### src/rtl/plic_gateway_pkg.sv
// Shared types and helpers for the PLIC interrupt gateway: per-source state
// encoding and the claim/complete ID width.
package plic_gateway_pkg;

  typedef enum logic [1:0] {
    ST_IDLE = 2'd0,
    ST_PEND = 2'd1,
    ST_BUSY = 2'd2
  } gw_state_e;

  // ID 0 is reserved for "no source", so n sources need IDs 0..n.
  function automatic int unsigned id_width(input int unsigned n);
    return $clog2(n + 1);
  endfunction

endpackage

### src/rtl/plic_gw_src.sv
// One interrupt source: input synchroniser, rise detect, 1-deep edge latch
// with sticky drop flag, and the IDLE/PEND/BUSY gateway state machine.
module plic_gw_src
  import plic_gateway_pkg::*;
#(
  parameter int unsigned SYNC_STAGES = 2
) (
  input  logic clk,
  input  logic rst_n,
  input  logic irq,
  input  logic en,
  input  logic edge_mode,
  input  logic claim,
  input  logic cmpl,
  output logic pend,
  output logic busy,
  output logic drop
);

  logic [SYNC_STAGES-1:0] sync;
  logic                   s;
  logic                   p;
  logic                   rise;
  gw_state_e              state;
  gw_state_e              state_nxt;
  logic                   latch;
  logic                   latch_nxt;
  logic                   drop_q;
  logic                   drop_nxt;

  always_ff @(posedge clk or negedge rst_n) begin
    if (!rst_n) begin
      sync <= '0;
      p    <= 1'b0;
    end else begin
      sync <= {sync[SYNC_STAGES-2:0], irq};
      p    <= s;
    end
  end

  assign s    = sync[SYNC_STAGES-1];
  assign rise = s & ~p;

  always_ff @(posedge clk or negedge rst_n) begin
    if (!rst_n) begin
      state  <= ST_IDLE;
      latch  <= 1'b0;
      drop_q <= 1'b0;
    end else begin
      state  <= state_nxt;
      latch  <= latch_nxt;
      drop_q <= drop_nxt;
    end
  end

  always_comb begin
    state_nxt = state;
    latch_nxt = latch;
    drop_nxt  = drop_q;
    unique case (state)
      ST_IDLE: begin
        if (en && (edge_mode ? rise : s)) state_nxt = ST_PEND;
      end
      ST_PEND: begin
        if (!en) begin
          state_nxt = ST_IDLE;
          latch_nxt = 1'b0;
        end else begin
          if (claim) state_nxt = ST_BUSY;
          if (edge_mode && rise) begin
            if (latch) drop_nxt  = 1'b1;
            else       latch_nxt = 1'b1;
          end
        end
      end
      ST_BUSY: begin
        if (cmpl) begin
          // A rise coinciding with completion counts as already latched,
          // so it is never stranded in IDLE; if both exist, one stays latched.
          if (en && (edge_mode ? (latch | rise) : s)) begin
            state_nxt = ST_PEND;
            latch_nxt = edge_mode & latch & rise;
          end else begin
            state_nxt = ST_IDLE;
            latch_nxt = 1'b0;
          end
        end else if (edge_mode && rise) begin
          if (latch) drop_nxt  = 1'b1;
          else       latch_nxt = 1'b1;
        end
      end
      default: begin
        state_nxt = ST_IDLE;
        latch_nxt = 1'b0;
      end
    endcase
  end

  always_comb begin
    pend = (state == ST_PEND);
    busy = (state == ST_BUSY);
    drop = drop_q;
  end

endmodule

### src/rtl/plic_irq_gateway.sv
// PLIC interrupt gateway: NUM_IRQ independent sources sharing one claim and
// one completion port; the ID decode to per-source strobes lives here.
module plic_irq_gateway
  import plic_gateway_pkg::*;
#(
  parameter  int unsigned NUM_IRQ     = 48,
  parameter  int unsigned SYNC_STAGES = 2,
  localparam int unsigned ID_W        = id_width(NUM_IRQ)
) (
  input  logic               clk_i,
  input  logic               rst_n_i,
  input  logic [NUM_IRQ-1:0] irq_i,
  input  logic [NUM_IRQ-1:0] irq_en_i,
  input  logic [NUM_IRQ-1:0] irq_edge_i,
  input  logic               claim_vld_i,
  input  logic [ID_W-1:0]    claim_id_i,
  input  logic               cmpl_vld_i,
  input  logic [ID_W-1:0]    cmpl_id_i,
  output logic [NUM_IRQ-1:0] irq_pend_o,
  output logic [NUM_IRQ-1:0] irq_busy_o,
  output logic [NUM_IRQ-1:0] edge_drop_o
);

  logic [NUM_IRQ-1:0] claim_hit;
  logic [NUM_IRQ-1:0] cmpl_hit;

  // IDs 0 and >NUM_IRQ match no source, so they fall out of the decode.
  always_comb begin
    claim_hit = '0;
    cmpl_hit  = '0;
    for (int unsigned i = 0; i < NUM_IRQ; i++) begin
      claim_hit[i] = claim_vld_i && (claim_id_i == ID_W'(i + 1));
      cmpl_hit[i]  = cmpl_vld_i  && (cmpl_id_i  == ID_W'(i + 1));
    end
  end

  for (genvar g = 0; g < NUM_IRQ; g++) begin : gen_src
    plic_gw_src #(
      .SYNC_STAGES(SYNC_STAGES)
    ) u_src (
      .clk       (clk_i),
      .rst_n     (rst_n_i),
      .irq       (irq_i[g]),
      .en        (irq_en_i[g]),
      .edge_mode (irq_edge_i[g]),
      .claim     (claim_hit[g]),
      .cmpl      (cmpl_hit[g]),
      .pend      (irq_pend_o[g]),
      .busy      (irq_busy_o[g]),
      .drop      (edge_drop_o[g])
    );
  end

endmodule

### config.mk
export PLATFORM = ihp-sg13g2
export DESIGN_NAME = plic_irq_gateway
export DESIGN_NICKNAME = d
export VERILOG_FILES = /design/src/rtl/plic_gateway_pkg.sv /design/src/rtl/plic_gw_src.sv /design/src/rtl/plic_irq_gateway.sv
export SDC_FILE = /design/constraint.sdc
export NUM_CORES = 1
export LEC_CHECK = 0
export ABC_AREA = 1
export BUFFER_PORTS_ARGS = -buffer_cell sg13g2_buf_2
export CAP_MARGIN = 10
export CORE_MARGIN = 20
export CORE_UTILIZATION = 35
export CTS_CLUSTER_DIAMETER = 150
export DETAILED_ROUTE_END_ITERATION = 16
export GPL_TIMING_DRIVEN = 0
export HOLD_SLACK_MARGIN = 0.05
export MAX_ROUTING_LAYER = Metal4
export PLACE_DENSITY = 0.52
export SYNTH_ARGS = -nofsm -noshare
export SYNTH_HDL_FRONTEND = slang
export SYNTH_HIERARCHICAL = 1
export SYNTH_SLANG_ARGS = --single-unit
### constraint.sdc
create_clock -name clk_i -period 1.2 [get_ports clk_i]
set_input_delay 0.24 -clock clk_i [delete_from_list [all_inputs] [get_ports clk_i]]
set_output_delay 0.24 -clock clk_i [all_outputs]
set_load 0.01 [all_outputs]
After elaboration in Yosys (flattened, before gate mapping):

Index checks and enable logic that the tools add are counted.

* bits in latches: 0
* bits of input ports: 160
* memories: 0
* bits in writable memories: 0
* register bits after elaboration: 336
* bits in read-only memories: 0
* word-level logic and storage cells: 2208
* output and inout port bits: 144

* reductions and logical operators: 432
* multipliers: 0
* shift-type cells: 0
* $add $sub $neg: 0
* muxes and demuxes: 864
* divide/modulo/power cells: 0
* bitwise gates (word level): 240
* eq/ne operators: 432
* magnitude comparators: 0

Operator list (number)
* $mux W1: 528
* $mux W2: 192
* $pmux W2 S3: 48
* $reduce_and A3 Y1: 96
* $logic_and A1 B1 Y1: 240
* $eq A6 B6 Y1 const B: 34
* $eq A6 B5 Y1 const B: 32
* $ne A2 B1 Y1 const B: 96
* $ne A2 B2 Y1 const B: 96
* $and A1 B1 Y1: 144
* $ne A3 B2 Y1 const B: 48
* $pmux W1 S3: 48
* $eq A2 B1 Y1 const B: 48
* $eq A2 B2 Y1 const B: 48
* $eq A6 B4 Y1 const B: 16
* $logic_not A2 Y1: 48
* $pmux W1 S2: 48
* $reduce_bool A2 Y1: 48
* $eq A6 B3 Y1 const B: 8
* $not A1 Y1: 48
* $or A1 B1 Y1: 48
* $eq A6 B2 Y1 const B: 4
* $eq A6 B1 Y1 const B: 2

Logic depth before layout (Yosys ltp):

Gate-level depths: netlist of the first run.

* word-level depth: 8
* depth in mapped cells: 11
* mapped depth without buffers: 10

By module:

Netlist of the first run, hierarchy kept.

Modules (own cells, without submodules)
* plic_gw_src: area an instance 642.3 um2, sequential area each 342.9 um2, times used 48, cells an instance 43
* plic_irq_gateway: area an instance 1847.1 um2, sequential area each 0.0 um2, times used 1, cells an instance 180

Worst setup path after synthesis of the first run:

Ideal clock, no wire load.

* kind: in2reg
* start point: in cmpl_id_i[4]
* end point: reg gen_src[0].u_src.latch
* buffers on the path: 2
* path slack: 0.226 ns
* stages: 9
* data arrival time: 0.851 ns
* required time: 1.077 ns
* library setup time: 0.123 ns
* cells stage by stage: inv_4 nand3_1 buf_4 buf_16 nor2_2 inv_1 nor3_1 nand3_1 a21oi_1

* longest elaborated chain between the ends: 4

RTL lines
* start, declared: line plic_irq_gateway.sv:18 `input logic [ID_W-1:0] cmpl_id_i,`
* $eq A6 B1 Y1: line plic_irq_gateway.sv:33 `cmpl_hit[i] = cmpl_vld_i && (cmpl_id_i == ID_W'(i + 1));`
* $logic_and A1 B1 Y1: line plic_irq_gateway.sv:33
* net cmpl_hit[0]: line plic_irq_gateway.sv:25 `logic [NUM_IRQ-1:0] cmpl_hit;`
* $mux W1: line plic_gw_src.sv:77 `if (cmpl) begin`
* $pmux W1 S3: line plic_gw_src.sv:60 `unique case (state)`
* end signal, assigned: line plic_gw_src.sv:51 `latch <= latch_nxt;`
* end, declared: line plic_gw_src.sv:26 `logic latch;`

The timed path passes the listed nets, and every way through them passes these cells.
A chain may end at the register's enable or synchronous reset.

Worst setup path in the final report of the first run:

* start point: in cmpl_id_i[4]
* end point: reg gen_src[35].u_src.latch

* longest elaborated chain between the ends: 4

RTL lines (line)
* $eq A6 B6 Y1: plic_irq_gateway.sv:33
* $logic_and A1 B1 Y1: plic_irq_gateway.sv:33
* net cmpl_hit[35]: plic_irq_gateway.sv:25
* $mux W1: plic_gw_src.sv:77
* $pmux W1 S3: plic_gw_src.sv:60
* end signal, assigned: plic_gw_src.sv:51
* end, declared: plic_gw_src.sv:26

The timed path passes the listed nets, and every way through them passes these cells.

==> results of run 1 <==
power breakdown:
group / internal, uW / switching [uW] / total (uW)
Combinational: 4200 / 5370 / 9570
Sequential: 18600 / 1210 / 19800
Clock: 6900 / 3510 / 10400
Total: 29700 / 10100 / 39800
layout make-up:
type	instances	area (um^2)	area share [%]
flip-flops and latches	336	16500	41.8
multi-input cells	1640	14300	36.3
repair buffers	418	4080	10.4
clock buffers	57	2590	6.57
inverters	256	1590	4.04
plain buffers	12	368	0.936
worst max-delay path: cells and delay by family:
kind | cells | cell delay (ns)
AND/OR/NAND/NOR | 4 | 0.37
AO/OA/AOI/OAI | 1 | 0.09
buffers and inverters | 6 | 0.58
cells in the final DEF (no fill, tap or decap), types with 63 or more instances in the layout:
cell / count
nand2_1: 563
dfrbpq_1: 336
buf_2: 316
nor2_1: 226
nor2_2: 170
inv_1: 156
nand3_1: 152
nand2_2: 145
inv_2: 96
a21oi_1: 96
nor2b_1: 96
buf_16: 63
cell families after synthesis:
group / share of synthesized area (%)
and+or+nand+nor: 41.0
buffers and inverters: 5.96
AOI/OAI and AO/OA: 2.67
DFF: 50.4
registers in the layout (all words and copies together), names as in the netlist:
name and count:
gen_src.u_src/drop 48, gen_src.u_src/latch 48, gen_src.u_src/p 48, gen_src.u_src/state 96
gen_src.u_src/sync 96
worst max-delay path by stage:
| stage | startpoint | end | slack (ns) | cells after the start |
|---|---|---|---|---|
| floorplan | cmpl_id_i[4] | gen_src[0].u_src/latch$_DFFE_PN0N_ | 0.23 | 9 |
| global route | claim_id_i[5] | gen_src[30].u_src/state[0]$_DFFE_PN0P_ | -0.0009 | 13 |
| detailed placement | claim_id_i[5] | gen_src[30].u_src/state[0]$_DFFE_PN0P_ | -0.61 | 13 |
| global placement | rst_n_i | gen_src[30].u_src/sync[0]$_DFF_PN0_ | -3.60 | 1 |
| finish | cmpl_id_i[4] | gen_src[35].u_src/latch$_DFFE_PN0N_ | 0.06 | 11 |
| CTS | rst_n_i | gen_src[39].u_src/sync[1]$_DFF_PN0_ | 0.001 | 5 |
what timing repair did:
item | in CTS | in global routing
gates resized for setup | 14 | 12
hold buffers | 48 | 0
setup buffers | 1 | 0
hold endpoints to repair | 48 | 0
endpoints found under the setup margin | 142 | 53
pin swaps | 1 | 1
metrics by stage:
step	utilization [%]	setup WS (ns)	TNS (ns)	instance area, um^2
6_report	42.6	0.0602	0	39400
3_5_place_dp	38.9	-0.609	-107.49	35900
4_1_cts	42.6	0.00144	0	39300
3_3_place_gp	38.4	-3.60	-1163.53	35400
2_1_floorplan	-	0.226	0	32700
5_1_grt	42.6	-0.000876	-0.000876	39400
metal layers:
| metal | wire, um | up-vias | share of wire (%) |
|---|---|---|---|
| Metal1 | - | 8102 | - |
| Metal2 | 38100 | 6618 | 52 |
| Metal3 | 34100 | 132 | 47 |
| Metal4 | 800 | 0 | 1.1 |
| Metal5 | 0 | - | 0 |
==> results.cfg, run 1 <==
[run_status]
outcome = completed

[place]
io_buffers = 303
placed_cells = 2613
gp_congestion = 0.683
hpwl_um = 59600

[hold_path]
hold_end = gen_src[23].u_src/state[0]$_DFFE_PN0P_
min_path_type = input pin to flip-flop
min_path_cells = 3
worstHoldStart = irq_en_i[23]

[cts]
clock_path_buffers = 3
clock_latency_ns = 0.29
cts_max_level = 3
clk_pin_slew_ns = 0.02
cts_tree = done
cts-buffers-inserted = 51
clkSinkCount = 336
root_buffer = buf_16

[sta]
setup_viol = 0
finalCritPeriodShare_pct = 95.0
layout_min_cycle_time_ns = 1.14
rsz0062_at_grt = yes
relSlewSlack_pct = 89.3
fin_skew_ns = 0.00644
hold_slack_ns = 0.166
clock.fmax_mhz = 877
tightest_slew_ns = 0.268
finalHoldViolations = 0
drv_fanout = 0
maxSlewViolCount = 0

[floorplanning]
nWellTaps = 0
die_w_um = 346
ios = 304
core_um2 = 92300
initial_core_util_pct = 35.4
die_y_um = 346
dieArea_um2 = 119000
rows = 80

[grt]
use_metal4_pct = 0.0888
grt_usage_pct = 10.9
grt_use_metal3_pct = 13.6
grt_pass1_vias = 15500
antenna_found_initial = 0
grtUsagemetal2_pct = 18.3
busiest_layer = Metal2
grt_pass1_wl_um = 108000
overflow = 0
grt_start_max_net_pins = 9

[critical_path]
cpMaxStageDelayCell = buf_2
critical_path.max_fanout = 8
crit_arrival_ns = 1.29
end_kind = flip-flop
r2r_end = gen_src[11].u_src/drop$_DFFE_PN0P_
crit_type = input pin to flip-flop
r2r-start = gen_src[11].u_src/state[1]$_DFFE_PN0P_
max_stage_delay_ns = 0.18
cp.required_ns = 1.35
crit_path_start_kind = input pin
rr_worst_depth = 6
crit_chain = buf_2, inv_4, nand3_1, buf_4, buf_16, buf_2, nor2_2, inv_1, nor3_1, nand3_1, a21oi_1
r2r_slack_ns = 0.41

[detailed_routing]
ant_nets = 0
viasPerCell = 5.46
drt-initial-drc-count = 594
drc = 0
wirelength_um = 73000
via_count = 14900
avgRoutedWirePerCell_um = 26.9
firstDrtPassIters = 5

[synth]
synthesis.nets = 2404
ys_ff_latch = 336
yosys_most_used_dff = dfrbpq_1
synth_top_area_share_pct = 50.4
ys_warn_count = 51
postSynthAreaPerCell_um2 = 14.6
synth-seq-area-share_pct = 50.4
synthTopCellsByArea = dfrbpq_1, nand2_1, nor2_2
yosysMostFrequentCell = nand2_1
ys_types = 17
synth_area_um2 = 32700
netlist_instances = 2244
synthTopCellsByCount = nand2_1, dfrbpq_1, nor2_1
yosysTopAreaCell = dfrbpq_1

[power]
p_total_uw = 39800
vdd_ir_drop_max_mv = 32.9
leakagePower_uw = 3.55
powerDensity_nw_per_um2 = 1010

[finish]
fin_nets = 2875
instances_no_fill = 2719
n_fill_cell = 5694
drive_gt1_share_pct = 31.3
syn_to_final_growth_pct = 20.5
antenna_cells = 0

[run]
maxCapViolCount = 0
Note: power is estimated with default switching activity, not from simulation.
==> run 2: changes to the inputs <==
--- a/config.mk
+++ b/config.mk
@@ -7,12 +7,11 @@
 export LEC_CHECK = 0
 export ABC_AREA = 1
 export BUFFER_PORTS_ARGS = -buffer_cell sg13g2_buf_2
-export CAP_MARGIN = 10
+export CAP_MARGIN = 20
 export CORE_MARGIN = 20
 export CORE_UTILIZATION = 35
 export CTS_CLUSTER_DIAMETER = 150
 export DETAILED_ROUTE_END_ITERATION = 16
-export GPL_TIMING_DRIVEN = 0
 export HOLD_SLACK_MARGIN = 0.05
 export MAX_ROUTING_LAYER = Metal4
 export PLACE_DENSITY = 0.52
==> results.cfg, run 2 (synthesized netlist as in run 1, its figures left out) <==
[finish]
layout_commonest_cell = nand2_1
largestRegisters = gen_src.u_src/state (96), gen_src.u_src/sync (96)
syn_to_final_growth_pct = 23.8
antenna_cells = 0
final_cell_mix = nand2_1, buf_2, dfrbpq_1, nor2_1, nor2_2
drive_gt1_share_pct = 31.7
fin_nets = 3010

[detailed_routing]
wirelength_um = 73300
firstDrtPassIters = 4
ant_nets = 0
via_count = 15300
viasPerCell = 5.35
drc = 0
drt-initial-drc-count = 656
avgRoutedWirePerCell_um = 25.7

[critical_path]
cp-endpoint = gen_src[41].u_src/latch$_DFFE_PN0N_
cpMaxStageDelayCell = nor2_1
critical_path.max_fanout = 5
crit_chain = buf_2, inv_4, nand3_1, buf_4, nor2_1, buf_2, inv_1, nor3_1, nand3_1, a21oi_1
crit_type = input pin to flip-flop
critical_path_buf_inv_count = 5
crit_start = cmpl_id_i[4]
cp.required_ns = 1.36
cpLargestDelayFamily = simple AND/OR/NAND/NOR gates
end_kind = flip-flop
crit_cells = 10
rr_worst_depth = 6
crit_path_start_kind = input pin
r2r-start = gen_src[1].u_src/state[0]$_DFFE_PN0P_
r2r_end = gen_src[1].u_src/latch$_DFFE_PN0N_
r2r_slack_ns = 0.40
crit_arrival_ns = 1.27
max_stage_delay_ns = 0.15

[cts]
cts_max_level = 3
clock_latency_ns = 0.29
cts-buffers-inserted = 51
clkSinkCount = 336
clk_pin_slew_ns = 0.03
clock_path_buffers = 3
cts_resized = 0
cts_tree = done
root_buffer = buf_16

[sta]
rsz0062_at_grt = no
setup_ws_ns = 0.0885
relSlewSlack_pct = 90.8
drv_fanout = 0
clock.fmax_mhz = 900
hold_slack_ns = 0.171
maxSlewViolCount = 0
layout_min_cycle_time_ns = 1.11
setup_viol = 0
tightest_slew_ns = 0.230
finalCritPeriodShare_pct = 92.6
fin_skew_ns = 0.00826
finalHoldViolations = 0

[floorplanning]
die_y_um = 346
rows = 80
die_w_um = 346
core_um2 = 92300
nWellTaps = 0
initial_core_util_pct = 35.4
ios = 304
dieArea_um2 = 119000

[hold_path]
min_path_type = input pin to flip-flop

[grt]
grt_start_max_net_pins = 9
antenna_found_initial = 0
grt_pass1_wl_um = 109000
grt_pass1_vias = 16000
overflow = 0
grt_usage_pct = 10.9

[power]
leakagePower_uw = 3.48
vdd_ir_drop_max_mv = 26.3
powerDensity_nw_per_um2 = 991

[run_status]
outcome = completed

[place]
dp_slack_ns = -0.219
io_buffers = 303
hpwl_um = 60500
gp_congestion = 0.688

[run]
maxCapViolCount = 0
## run 2: worst min path at each step
stage / start / endpoint / slack (ns) / depth (start not counted)
after detailed placement: gen_src[2].u_src/sync[0]$_DFF_PN0_ / gen_src[2].u_src/sync[1]$_DFF_PN0_ / 0.18 / 0
after floorplan: gen_src[0].u_src/sync[0]$_DFF_PN0_ / gen_src[0].u_src/sync[1]$_DFF_PN0_ / 0.18 / 0
after global routing: irq_en_i[25] / gen_src[25].u_src/state[0]$_DFFE_PN0P_ / 0.13 / 3
after global placement: gen_src[14].u_src/sync[0]$_DFF_PN0_ / gen_src[14].u_src/sync[1]$_DFF_PN0_ / 0.18 / 0
final: irq_en_i[18] / gen_src[18].u_src/state[0]$_DFFE_PN0P_ / 0.17 / 3
after CTS: irq_en_i[33] / gen_src[33].u_src/state[0]$_DFFE_PN0P_ / 0.10 / 3
## run 2: timing repair
item	CTS	global route
setup buffers	0	0
hold buffers	48	0
endpoints found under the hold margin	48	0
## run 2: area by class of cell
type                    instances  area [um^2]
fillers                      5725        51900
flip-flops and latches        336        16500
multi-input cells            1640        14300
repair buffers                565         5560
clock buffers                  57         2590
inverters                     256         1590
## run 2: metrics by stage
stage	total power, uW	utilization [%]	instances	instance area, um^2	TNS [ns]
finish	40100	43.8	2854	40500	0
global route	42200	43.8	2854	40500	0
CTS	40400	43.8	2854	40500	0
detailed placement	29800	40.2	2749	37100	-13.84
global placement	29600	40.2	2749	37100	-11.25
floorplan	25900	-	2244	32700	0
## run 2: where the power goes
group          switching, uW  total [uW]  internal [uW]
sequential              1240       19800          18600
clock                   3470       10400           6900
combinational           5470        9890           4420
total                  10200       40100          29900
## run 2: routing by layer
metal   GRT usage, %  wire length [um]  vias to the layer above
Metal3          13.9             35200                      173
Metal5             -                 0                        -
Metal2          17.9             36700                     6713
Metal1             -                 -                     8382
Metal4         0.174              1320                        0
## run 2: tightest hold or removal path: cells and delay by family
kind          cells  cell delay, ns
buf+inv           1            0.08
simple gates      2            0.11
